[config.mk]
export PLATFORM = ihp-sg13g2
export DESIGN_NAME = alu
export DESIGN_NICKNAME = d
export VERILOG_FILES = /design/src/rtl/alu.sv
export SDC_FILE = /design/constraint.sdc
export NUM_CORES = 1
export LEC_CHECK = 0
export BUFFER_PORTS_ARGS = -buffer_cell sg13g2_buf_4
export CORE_MARGIN = 20
export CORE_UTILIZATION = 45
export CTS_CLUSTER_SIZE = 6
export DETAILED_ROUTE_END_ITERATION = 8
export GPL_ROUTABILITY_DRIVEN = 1
export PLACE_DENSITY = 0.6
export SLEW_MARGIN = 20
export SYNTH_ARGS = -nofsm -noshare
export SYNTH_HDL_FRONTEND = slang
export SYNTH_SLANG_ARGS = --single-unit
[constraint.sdc]
create_clock -name CLK -period 4.76 [get_ports CLK]
set_input_delay 0.238 -clock CLK [delete_from_list [all_inputs] [get_ports CLK]]
set_output_delay 0.238 -clock CLK [all_outputs]
set_load 0.02 [all_outputs]
[src/rtl/alu.sv]
// rtl/alu.sv - registered 16-bit ALU with parallel result and branch-compare flag
// Operation result is selected by funct3; compare flag by funct3[1:0].

module alu #(
  parameter int WIDTH = 16
) (
  input  logic             CLK,
  input  logic             reset,
  input  logic [2:0]       funct3,
  input  logic [WIDTH-1:0] A,
  input  logic [WIDTH-1:0] B,
  output logic [WIDTH-1:0] ALUOUT,
  output logic             cmp
);

  localparam int SHW = $clog2(WIDTH);

  localparam logic [2:0] OP_ADD = 3'd0;
  localparam logic [2:0] OP_SUB = 3'd1;
  localparam logic [2:0] OP_XOR = 3'd2;
  localparam logic [2:0] OP_OR  = 3'd3;
  localparam logic [2:0] OP_AND = 3'd4;
  localparam logic [2:0] OP_SLL = 3'd5;
  localparam logic [2:0] OP_SRL = 3'd6;
  localparam logic [2:0] OP_SRA = 3'd7;

  localparam logic [1:0] CMP_EQ = 2'd0;
  localparam logic [1:0] CMP_NE = 2'd1;
  localparam logic [1:0] CMP_LT = 2'd2;
  localparam logic [1:0] CMP_GE = 2'd3;

  logic [WIDTH-1:0] aluout_q, aluout_d;
  logic             cmp_q, cmp_d;

  // Shared adder: subtract is A + ~B + 1.
  logic             is_sub;
  logic [WIDTH-1:0] b_op;
  logic [WIDTH-1:0] sum;

  assign is_sub = (funct3 == OP_SUB);
  assign b_op   = B ^ {WIDTH{is_sub}};
  assign sum    = A + b_op + WIDTH'(is_sub);

  // One right-shifting barrel serves all shifts; left shift runs on bit-reversed A.
  logic [SHW-1:0]   sh;
  logic             shift_left;
  logic             fill;
  logic [WIDTH-1:0] a_rev;
  logic [WIDTH-1:0] sr_in;
  logic [WIDTH-1:0] stage [0:SHW];
  logic [WIDTH-1:0] sr_out;
  logic [WIDTH-1:0] sr_out_rev;
  logic [WIDTH-1:0] shift_res;

  assign sh         = B[SHW-1:0];
  assign shift_left = (funct3 == OP_SLL);
  assign fill       = (funct3 == OP_SRA) & A[WIDTH-1];

  always_comb begin
    a_rev = '0;
    for (int i = 0; i < WIDTH; i++) begin
      a_rev[i] = A[WIDTH-1-i];
    end
  end

  assign sr_in    = shift_left ? a_rev : A;
  assign stage[0] = sr_in;

  for (genvar g = 0; g < SHW; g++) begin : g_shift
    assign stage[g+1] = sh[g] ? {{(2**g){fill}}, stage[g][WIDTH-1:2**g]} : stage[g];
  end

  assign sr_out = stage[SHW];

  always_comb begin
    sr_out_rev = '0;
    for (int i = 0; i < WIDTH; i++) begin
      sr_out_rev[i] = sr_out[WIDTH-1-i];
    end
  end

  assign shift_res = shift_left ? sr_out_rev : sr_out;

  always_comb begin
    aluout_d = '0;
    case (funct3)
      OP_ADD,
      OP_SUB:  aluout_d = sum;
      OP_XOR:  aluout_d = A ^ B;
      OP_OR:   aluout_d = A | B;
      OP_AND:  aluout_d = A & B;
      OP_SLL,
      OP_SRL,
      OP_SRA:  aluout_d = shift_res;
      default: aluout_d = '0;
    endcase
  end

  // Signed less-than: differing signs decide directly, else the sign of A-B.
  logic [WIDTH-1:0] diff;
  logic             eq;
  logic             lt;

  assign diff = A - B;
  assign eq   = (A == B);
  assign lt   = (A[WIDTH-1] != B[WIDTH-1]) ? A[WIDTH-1] : diff[WIDTH-1];

  always_comb begin
    cmp_d = 1'b0;
    case (funct3[1:0])
      CMP_EQ:  cmp_d = eq;
      CMP_NE:  cmp_d = ~eq;
      CMP_LT:  cmp_d = lt;
      CMP_GE:  cmp_d = ~lt;
      default: cmp_d = 1'b0;
    endcase
  end

  always_ff @(posedge CLK) begin
    if (reset) begin
      aluout_q <= '0;
      cmp_q    <= 1'b0;
    end else begin
      aluout_q <= aluout_d;
      cmp_q    <= cmp_d;
    end
  end

  assign ALUOUT = aluout_q;
  assign cmp    = cmp_q;

endmodule

* Yosys cells after proc, flatten, opt, wreduce, memory -nomap -nowiden
Cells that the tools add are included.
** Operators by class
- Add/subtract/negate cells :: 3
- Equality and inequality tests :: 12
- Multiplexer cells :: 9
- Bitwise logic cells :: 7
- Reductions and logical operators :: 4
** Operator list (count)
- $mux W16 :: 6
- $pmux W16 S5 :: 1
- $xor A16 B16 Y16 :: 2
- $add A16 B1 Y16 :: 1
- $add A16 B16 Y16 :: 1
- $and A16 B16 Y16 :: 1
- $eq A16 B16 Y1 :: 1
- $or A16 B16 Y16 :: 1
- $sub A16 B16 Y16 :: 1
- $eq A3 B3 Y1 const B :: 4
- $eq A3 B2 Y1 const B :: 2
- $eq A2 B2 Y1 const B :: 2
- $pmux W1 S4 :: 1
- $eq A3 B1 Y1 const B :: 1
- $logic_not A3 Y1 :: 1
- $reduce_or A3 Y1 :: 1
- $eq A2 B1 Y1 const B :: 1
- $logic_not A2 Y1 :: 1
- $not A1 Y1 :: 2
- $reduce_or A2 Y1 :: 1
- $and A1 B1 Y1 :: 1
- $mux W1 :: 1
- $ne A1 B1 Y1 :: 1
** Word-level totals
- Register bits after elaboration :: 17
- Input port bits :: 37
- Output and inout port bits :: 17
- Word-level logic and storage cells :: 37

* Depth between registers and ports, before layout
Gate-level depths: netlist of the first run.
- Depth after elaboration :: 8
- Gate-level depth with buffers :: 16
- Mapped depth without buffers :: 11

* Worst setup path before layout of the first run
OpenSTA, ideal clock, no wires.
- Kind :: in2reg
- Start point :: in funct3[1]
- End point :: reg aluout_q[15], in the netlist ALUOUT[15]
- Setup time :: 0.125 ns
- Data arrival time :: 1.944 ns
- Required time :: 4.635 ns
- Path slack :: 2.690 ns
- Stages on the path :: 15
- Buffers on the path :: 4
- Path through :: buf_4 or2_1 buf_8 nor4_1 o21ai_1 a221oi_1 buf_2 o21ai_1 a221oi_1 buf_4 a22oi_1 nor4_2 a22oi_1 mux2_1 nand3b_1
** On the way
- Word-level cells in the longest chain between the ends :: 8
- Elaborated cells between the ends (all ways) :: 21
- Classes of those cells :: add/sub (2); eq/ne (7); mux (7); bitwise (2); reduce/logical (3)
** Ends and longest elaborated chain
- from (decl) :: line 9 : input logic [2:0] funct3,
- branches (longest 7 deep; another with $add A16 B16 Y16)
- $pmux W16 S5 (*) :: line 86 : case (funct3)
- to (signal assigned) :: line 124 : aluout_q <= aluout_d;
- to (decl) :: line 32 : logic [WIDTH-1:0] aluout_q, aluout_d;
Every way passes the cells marked *.
A chain may end at the register's enable or synchronous reset.

* Final worst setup path of the first run
- Start point :: in B[2]
- End point :: reg aluout_q[15], in the netlist ALUOUT[15]
** On the way
- Word-level cells in the longest chain between the ends :: 4
- Elaborated cells between the ends (all ways) :: 7
- Classes of those cells :: add/sub (2); mux (4); bitwise (1)
** Ends and longest elaborated chain
- from (decl) :: line 11 : input logic [WIDTH-1:0] B,
- $xor A16 B16 Y16 or $mux W16 (tied branches) :: line 41, 70
- $add A16 B16 Y16 or $mux W16 (tied branches) :: line 42, 70
- $add A16 B1 Y16 or $mux W16 (tied branches) :: line 42, 82
- $pmux W16 S5 (*) :: line 86
Mark *: on every way between the ends. The rest lies on a longest branch, timed or not.

==> out/metrics.cfg, run 1 <==
[floorplan]
die_w_um = 176.1
start_util_pct = 46.41
die_y_um = 176.1
taps = 0
core_area_um2 = 17970
io_pins = 54
dieArea_um2 = 31030
rows = 35

[finish]
drive_above_1_share_pct = 7.990
num_antenna_cells = 0
design_area_um2 = 9123
fill_cells = 1152
syn_to_final_growth_pct = 9.376
nNetsFinal = 837
finalCoreUtilization_pct = 50.76

[logic_synthesis]
netlist.area_leader.share_pct = 9.986
syn_area_um2 = 8341
ys_seq_area_share_pct = 9.986
avgSynthCellArea_um2 = 11.47
synthTopCellsByArea = dfrbpq_1 10%, o21ai_1 8.1%, mux4_1 7.8%, a21oi_1 7.0%, mux2_1 7.0%
ys_warn_count = 1
synth.distinct_cells = 36
synth_ff_type = dfrbpq_1
ys_seq_elements = 17
synth_area_leader_cell = dfrbpq_1
syn_inst = 727
yosys-top-cells-count = 74 x nand2_1, 74 x o21ai_1, 70 x buf_1, 64 x a21oi_1, 62 x nor2_1

[timing]
period_needed_ns = 2.651
finalHoldViolCount = 0
setup_viol = 0
drv_fanout = 0
clock.fmax_mhz = 377.2
relSlewSlack_pct = 81.64
worstMarginPinSlew_ns = 0.4604
drv_slew = 0
rsz0062_at_grt = no
setup_slack_ns = 2.109
fin_crit_sh_pct = 55.70
fin_setup_tns_ns = 0

[place]
pre_cts_slack_ns = 1.919
placed_cell_area_um2 = 9034
portBuffers = 53
dp_hpwl_um = 18310
gp_congestion = 0.5151

[clock_tree]
htreeDepth = 2
cts_root_buf = buf_4
cts_buffers = 5
postCtsSetupRepairBufs = 0
clkSinkCount = 17
cts_tree = done
ctsResizeCount = 0
cts_buffer_depth = 2
clk_pin_slew_ns = 0.04
postCtsHoldBufs = 0

[worst_hold_path]
hold_class = in -> reg

[status]
status = complete, no violations

[route]
via_count = 5441
wl_um = 21950
drc = 0
routedWlPerCell_um = 27.40
firstDrtPassIters = 5
ant_nets = 0
first_iter_violations = 331
vias_per_cell = 6.793

[setup_path]
critical_path.max_fanout = 8
critPathArrivalTime_ns = 2.71
path_buf_inv = 3
path_delay_family = compound AO/OA/AOI/OAI gates
setup.worst_path.start_class = input port
cpMaxStageDelayCell = a221oi_1
max_stage_delay_ns = 0.36
cp-end-kind = flip-flop
worstSetupPathType = in -> reg
crit_chain = buf_4 > buf_1 > xor2_1 > nand3_1 > mux2_1 > a221oi_1 > nor2_2 > a221oi_1 > buf_1 > a21oi_1 > nor4_2 > a22oi_1 > mux2_1 > nand3b_1
crit_required_ns = 4.82

[flow_run]
maxCapViolations = 0

[global_route]
grt_pass1_vias = 5331
track_usage_pct = 9.422
antenna_found_initial = 0
overflow = 0
grt_pass1_wl_um = 34500
grt_max_degree = 9

[power]
powerDensity_nw_per_um2 = 69.86
total_power_uw = 637.3
ir_drop_mv = 0.8062
p_leak_nw = 582.3

path summary, 6_finish.rpt:
path / cells past startpoint / endpoint / from
worst max-delay path: 14 / ALUOUT[15]$_SDFF_PP0_ / B[2]
worst min-delay path: 2 / ALUOUT[7]$_SDFF_PP0_ / reset
state kept, by name, summed over array words and instances, names as in the netlist:
signal  cells
cmp         1
ALUOUT     16
where the power goes:
part | internal (mW) | switching, mW | total (mW)
Clock | 0.0404 | 0.0330 | 0.0739
Sequential | 0.211 | 0.00250 | 0.213
Combinational | 0.150 | 0.200 | 0.350
logic make-up (layout without fill, tap and decap cells):
logic type	after synthesis	count (layout)	synth area share, %
buf+inv	121	179	11.94
flops	17	17	9.986
simple gates	284	284	29.81
xor+xnor	42	42	7.310
mux	49	49	14.73
other cells	1	17	0.08703
compound gates	213	213	26.14
layer usage:
metal	vias up	wire, um	GRT usage, %
Metal1	2725	-	-
Metal2	2512	10760	23.54
Metal3	200	10070	15.02
Metal4	4	1111	0.1320
Metal5	-	4	0
cells in the final DEF (no fill, tap or decap), drive strengths merged, types with 28 or more instances in the layout:
cell,n
a22oi,36
nand2b,28
xnor2,34
nor2,65
nand2,75
inv,33
o21ai,74
mux2,32
a21oi,64
buf,146
cell type report:
class	count	area [um^2]	share of cell area [%]
Timing Repair Buffer	141	1408	15.43
Tie cell	17	123.4	1.352
Multi-Input combinational cell	588	6505	71.30
Inverter	30	165.1	1.810
Clock buffer	5	72.58	0.7955
Clock inverter	3	16.33	0.1790
Sequential cell	17	832.8	9.129
per-stage QoR:
step | hold slack, ns | cells
finish | 0.2328 | 801
floorplan | 0.4155 | 743
global placement | 0.4420 | 793
global route | 0.2318 | 801
CTS | 0.2376 | 801
detailed placement | 0.4331 | 793
Power figures use the tool's default switching activity.
==> run 2: changes to the inputs <==
--- a/config.mk
+++ b/config.mk
@@ -5,13 +5,14 @@
 export SDC_FILE = /design/constraint.sdc
 export NUM_CORES = 1
 export LEC_CHECK = 0
+export ABC_AREA = 1
 export BUFFER_PORTS_ARGS = -buffer_cell sg13g2_buf_4
 export CORE_MARGIN = 20
 export CORE_UTILIZATION = 45
 export CTS_CLUSTER_SIZE = 6
 export DETAILED_ROUTE_END_ITERATION = 8
 export GPL_ROUTABILITY_DRIVEN = 1
-export PLACE_DENSITY = 0.6
+export PLACE_DENSITY = 0.65
 export SLEW_MARGIN = 20
 export SYNTH_ARGS = -nofsm -noshare
 export SYNTH_HDL_FRONTEND = slang
==> constraint.sdc (replaced) <==
create_clock -name CLK -period 2.2 [get_ports CLK]
set_input_delay 0.11 -clock CLK [delete_from_list [all_inputs] [get_ports CLK]]
set_output_delay 0.11 -clock CLK [all_outputs]
set_load 0.02 [all_outputs]
==> out/metrics.cfg, run 2 <==
[route]
drc = 0  ; unchanged
first_iter_violations = 251  ; was 331
routedWlPerCell_um = 23.10  ; was 27.40 um
firstDrtPassIters = 4  ; was 5
via_count = 4081  ; was 5,441
wl_um = 15550  ; was 21,950 um
vias_per_cell = 6.064  ; was 6.793
ant_nets = 0  ; unchanged

[global_route]
grt_pass1_vias = 3770  ; was 5,331
track_usage_pct = 9.068  ; was 9.422%
grt_pass1_wl_um = 23450  ; was 34,500 um
grt_max_degree = 9  ; unchanged
antenna_found_initial = 0  ; unchanged
overflow = 0  ; unchanged

[logic_synthesis]
netlist.area_leader.share_pct = 15.10  ; was 9.986%
avgSynthCellArea_um2 = 9.864  ; was 11.47 um^2
yosys-top-cells-count = 82 x nor2_1, 79 x o21ai_1, 78 x nand2_1, 70 x a21oi_1, 66 x inv_1  ; was 74 x nand2_1, 74 x o21ai_1, 70 x buf_1, 64 x a21oi_1, 62 x nor2_1
syn_area_um2 = 5514  ; was 8341 um^2
ys_warn_count = 1  ; unchanged
synthTopCellsByArea = dfrbpq_1 15%, o21ai_1 13%, a21oi_1 12%, nor2_1 11%, nand2_1 10%  ; was dfrbpq_1 10%, o21ai_1 8.1%, mux4_1 7.8%, a21oi_1 7.0%, mux2_1 7.0%
synth_area_leader_cell = dfrbpq_1  ; unchanged
syn_inst = 559  ; was 727
ys_seq_elements = 17  ; unchanged
synth.distinct_cells = 26  ; was 36
ys_seq_area_share_pct = 15.10  ; was 9.986%
yosysMostFrequentCell = nor2_1
synth_ff_type = dfrbpq_1  ; unchanged

[finish]
final_cell_mix = 82 x nor2_1, 79 x o21ai_1, 75 x nand2_1  ; was 88 x buf_1, 74 x nand2_1, 74 x o21ai_1
largest_reg_flops = 16  ; unchanged
design_area_um2 = 6820  ; was 9123 um^2
syn_to_final_growth_pct = 23.69  ; was 9.376%
mostFrequentLayoutCell = nor2_1  ; was buf_1
fill_cells = 732  ; was 1,152
num_antenna_cells = 0  ; unchanged
drive_above_1_share_pct = 10.55  ; was 7.990%
nNetsFinal = 709  ; was 837
finalCoreUtilization_pct = 58.37  ; was 50.76%

[power]
ir_drop_mv = 3.373  ; was 0.8062 mV
p_leak_nw = 328.6  ; was 582.3 nW
powerDensity_nw_per_um2 = 169.6  ; was 69.86 nW/um^2
total_power_mw = 1.156  ; was 637.3 uW

[clock_tree]
cts_tree = done  ; unchanged
cts_root_buf = buf_4  ; unchanged
clkSinkCount = 17  ; unchanged
postCtsHoldBufs = 0  ; unchanged
clk_pin_slew_ns = 0.04  ; about the same
htreeDepth = 2  ; unchanged
cts_buffers = 5  ; unchanged
cts_buffer_depth = 2  ; unchanged

[timing]
fin_crit_sh_pct = 95.77
finalHoldViolCount = 0  ; unchanged
relSlewSlack_pct = 90.05  ; was 81.64%
setup_viol = 0  ; unchanged
setup_slack_ns = 0.09297  ; was 2.109 ns
worstMarginPinSlew_ns = 0.2496  ; was 0.4604 ns
clock.fmax_mhz = 474.6
period_needed_ns = 2.107
rsz0062_at_grt = yes  ; was no
drv_slew = 0  ; unchanged
drv_fanout = 0  ; unchanged
hold_ws_ns = 0.05450  ; was 0.2328 ns

[place]
pre_cts_slack_ns = -0.02845  ; was 1.919 ns
portBuffers = 53  ; unchanged
gp_congestion = 0.4797  ; was 0.5151
dp_hpwl_um = 13060  ; was 18,310 um
placed_cell_area_um2 = 6499  ; was 9034 um^2

[setup_path]
crit_required_ns = 2.26  ; was 4.82 ns
max_stage_delay_ns = 0.14  ; was 0.36 ns
cp-end-kind = flip-flop  ; unchanged
crit_chain = buf_16 > nor2_2 > nand2_2 > buf_2 > nand2_2 > nand3_1 > a21oi_1 > o21ai_1 > nand2_2 > nand3_1 > nand3_1 > nand3_1 > nand3_1 > nand2_1 > nand3_1 > buf_1 > buf_1 > buf_1 > buf_1 > buf_1 > buf_1 > buf_1 > nand3b_1 > a21oi_1  ; was buf_4 > buf_1 > xor2_1 > nand3_1 > mux2_1 > a221oi_1 > nor2_2 > a221oi_1 > buf_1 > a21oi_1 > nor4_2 > a22oi_1 > mux2_1 > nand3b_1
cpMaxStageDelayCell = nand3_1  ; was a221oi_1
critical_path.max_fanout = 4  ; was 8
critPathArrivalTime_ns = 2.17  ; was 2.71 ns
setup.worst_path.start_class = input port  ; unchanged
worstSetupPathType = in -> reg  ; unchanged
cpMostUsedCell = buf_1

[floorplan]
core_area_um2 = 11680  ; was 17,970 um^2
rows = 28  ; was 35
io_pins = 54  ; unchanged
die_w_um = 150.7  ; was 176.1 um
die_y_um = 150.7  ; was 176.1 um
taps = 0  ; unchanged
dieArea_um2 = 22710  ; was 31,030 um^2
start_util_pct = 47.19  ; was 46.41%

[flow_run]
maxCapViolations = 0  ; unchanged

[status]
status = complete, no violations  ; unchanged

[worst_hold_path]
hold_class = in -> reg  ; unchanged

## run 2: final cells by class
cell class	count	area, um^2	area share (%)
flip-flops and latches	17	832.8	12.21
repair buffers	118	1306	19.15
inverters	66	359.3	5.267
tie cells	17	123.4	1.809
clock buffers	5	72.58	1.064
multi-input cells	447	4110	60.26
clock inverters	3	16.33	0.2394
## run 2: per-stage QoR
stage / cells / TNS [ns]
floorplan: 575 / 0
global placement: 645 / 0
finish: 673 / 0
CTS: 653 / 0
global route: 673 / -0.1097
detailed placement: 645 / -0.03414
## run 2: cells by family after synthesis
logic type / synth area share [%]
other cells: 0.1316
xor+xnor: 6.581
compound gates: 29.58
mux: 1.645
flops: 15.10
buf+inv: 10.63
simple gates: 36.33
## run 2: per-layer routing
layer / wire [um] / vias up / track usage, %
Metal1: - / 2088 / -
Metal2: 7760 / 1819 / 21.87
Metal3: 6951 / 174 / 14.95
Metal4: 838 / 0 / 0.2476
Metal5: 0 / - / 0
## run 2: worst max-delay path: cells and delay by family
kind	cells	cell delay, ns
simple gates	12	1.06
compound gates	3	0.31
buf+inv	9	0.69
## run 2: power breakdown
group / switching [mW] / internal, mW
Clock: 0.0838 / 0.0877
Sequential: 0.00543 / 0.453
Combinational: 0.310 / 0.216
Total: 0.399 / 0.757
## run 2: repair_timing
| item | 4_1_cts | 5_1_grt |
|---|---|---|
| resized for setup | 0 | 11 |
| setup buffers | 0 | 20 |
| setup endpoints to repair | 0 | 2 |
## run 2: worst paths after layout
kind,startpoint,end,slack [ns],depth (start not counted)
setup / recovery,funct3[2],ALUOUT[9]$_SDFF_PP0_,0.09,24
hold / removal,reset,ALUOUT[9]$_SDFF_PP0_,0.05,2
==> run 3: changes to the inputs <==
--- a/config.mk
+++ b/config.mk
@@ -13,6 +13,7 @@
 export DETAILED_ROUTE_END_ITERATION = 8
 export GPL_ROUTABILITY_DRIVEN = 1
 export PLACE_DENSITY = 0.65
+export RECOVER_POWER = 100
 export SLEW_MARGIN = 20
 export SYNTH_ARGS = -nofsm -noshare
 export SYNTH_HDL_FRONTEND = slang
==> constraint.sdc (replaced) <==
create_clock -name CLK -period 1.8 [get_ports CLK]
set_input_delay 0.09 -clock CLK [delete_from_list [all_inputs] [get_ports CLK]]
set_output_delay 0.09 -clock CLK [all_outputs]
set_load 0.02 [all_outputs]
==> out/metrics.cfg, run 3 (synthesized netlist as in run 2, its figures left out) <==
[status]
status = complete, but fails checks  ; was complete, no violations
violations = setup timing

[clock_tree]
clk_pin_slew_ns = 0.04  ; about the same
cts_root_buf = buf_4  ; unchanged
postCtsHoldBufs = 0  ; unchanged
cts_buffers = 5  ; unchanged
cts_tree = done  ; unchanged
htreeDepth = 2  ; unchanged
clkSinkCount = 17  ; unchanged
cts_buffer_depth = 2  ; unchanged

[setup_path]
worstSetupPathType = in -> reg  ; unchanged
critical_path.max_fanout = 4  ; unchanged
cpMostUsedCell = buf_1  ; unchanged
cp-end-kind = flip-flop  ; unchanged
crit_required_ns = 1.87  ; was 2.26 ns
critPathArrivalTime_ns = 2.04  ; was 2.17 ns
cpMaxStageDelayCell = nor2_2  ; was nand3_1
setup.worst_path.start_class = input port  ; unchanged
path_buf_inv = 13  ; was 9
path_delay_family = buffers and inverters  ; was simple AND/OR/NAND/NOR gates
cp_num_cells = 26  ; was 24
max_stage_delay_ns = 0.12  ; was 0.14 ns

[timing]
setup_slack_ns = -0.1776  ; was 0.09297 ns
relSlewSlack_pct = 89.62  ; was 90.05%
finalHoldViolCount = 0  ; unchanged
drv_fanout = 0  ; unchanged
worstMarginPinSlew_ns = 0.2602  ; was 0.2496 ns
drv_slew = 0  ; unchanged
rsz0062_at_grt = yes  ; unchanged
clock.fmax_mhz = 505.7
period_needed_ns = 1.978
fin_crit_sh_pct = 109.9
setup_viol = 10  ; was 0

[route]
drc = 0  ; unchanged
vias_per_cell = 5.782  ; was 6.064
first_iter_violations = 306  ; was 251
ant_nets = 0  ; unchanged
wl_um = 16410  ; was 15,550 um
firstDrtPassIters = 4  ; unchanged
via_count = 4394  ; was 4,081
routedWlPerCell_um = 21.59  ; was 23.10 um

[global_route]
grt_max_degree = 9  ; unchanged
overflow = 0  ; unchanged
grt_pass1_wl_um = 25260  ; was 23,450 um
grt_pass1_vias = 4214  ; was 3,770
antenna_found_initial = 0  ; unchanged
track_usage_pct = 9.653  ; was 9.068%

[floorplan]
taps = 0  ; unchanged
die_w_um = 150.7  ; unchanged
core_area_um2 = 11680  ; unchanged
rows = 28  ; unchanged
start_util_pct = 47.19  ; unchanged
dieArea_um2 = 22710  ; unchanged
die_y_um = 150.7  ; unchanged
io_pins = 54  ; unchanged

[power]
powerDensity_nw_per_um2 = 199.6  ; was 169.6 nW/um^2
ir_drop_mv = 2.202  ; was 3.373 mV
total_power_mw = 1.489  ; was 1.156 mW
p_leak_nw = 291.3  ; was 328.6 nW

[place]
portBuffers = 53  ; unchanged
dp.cells = 716  ; was 645
dp_hpwl_um = 13560  ; was 13,060 um
pre_cts_slack_ns = -0.2987  ; was -0.02845 ns
gp_congestion = 0.4985  ; was 0.4797

[finish]
largest_reg_flops = 16  ; unchanged
final_cell_mix = 157 x buf_1, 80 x nor2_1, 79 x o21ai_1  ; was 82 x nor2_1, 79 x o21ai_1, 75 x nand2_1
nNetsFinal = 796  ; was 709
num_antenna_cells = 0  ; unchanged
drive_above_1_share_pct = 10.13  ; was 10.55%
mostFrequentLayoutCell = buf_1  ; was nor2_1
finalNonFillerCells = 760  ; was 673
syn_to_final_growth_pct = 35.31  ; was 23.69%

[flow_run]
maxCapViolations = 0  ; unchanged

[worst_hold_path]
holdPathStages = 2  ; unchanged
hold_class = in -> reg  ; unchanged

[run 3: what timing repair did]
action	4_1_cts	5_1_grt
gates resized for setup	6	26
setup buffers	17	22
pin swaps	2	16
setup endpoints to repair	5	16
[run 3: final timing paths]
kind,startpoint,to,slack [ns]
max,funct3[1],ALUOUT[6]$_SDFF_PP0_,-0.18
min,reset,ALUOUT[9]$_SDFF_PP0_,0.04
[run 3: final cells by class]
cell class / instances / area [um^2]
clock buffer: 5 / 72.58
clock inverter: 3 / 16.33
fill: 716 / 4224
inverter: 66 / 361.1
multi-input combinational: 447 / 4179
sequential: 17 / 832.8
tie: 17 / 123.4
timing repair buffer: 205 / 1876
[run 3: per-layer routing]
layer,GRT usage [%],up-vias,share of wire [%],routed length (um)
Metal1,-,2262,-,-
Metal2,23.30,1950,49,8056
Metal3,16.09,182,45,7343
Metal4,0.02064,0,6.1,1006
Metal5,0,-,0,0
[run 3: where the power goes]
part	switching [mW]	internal, mW
combinational	0.410	0.306
clock	0.107	0.107
sequential	0.00489	0.554
total	0.523	0.966
[run 3: stage by stage]
step	area (um^2)	hold slack, ns	utilization [%]	TNS [ns]
floorplan	5630	0.2550	-	-0.1352
global placement	7044	0.2337	60.28	-2.710
detailed placement	7044	0.2364	60.28	-2.791
CTS	7310	0.03097	62.56	-0.08256
global route	7461	0.02369	63.85	-2.955
finish	7461	0.03864	63.85	-1.141
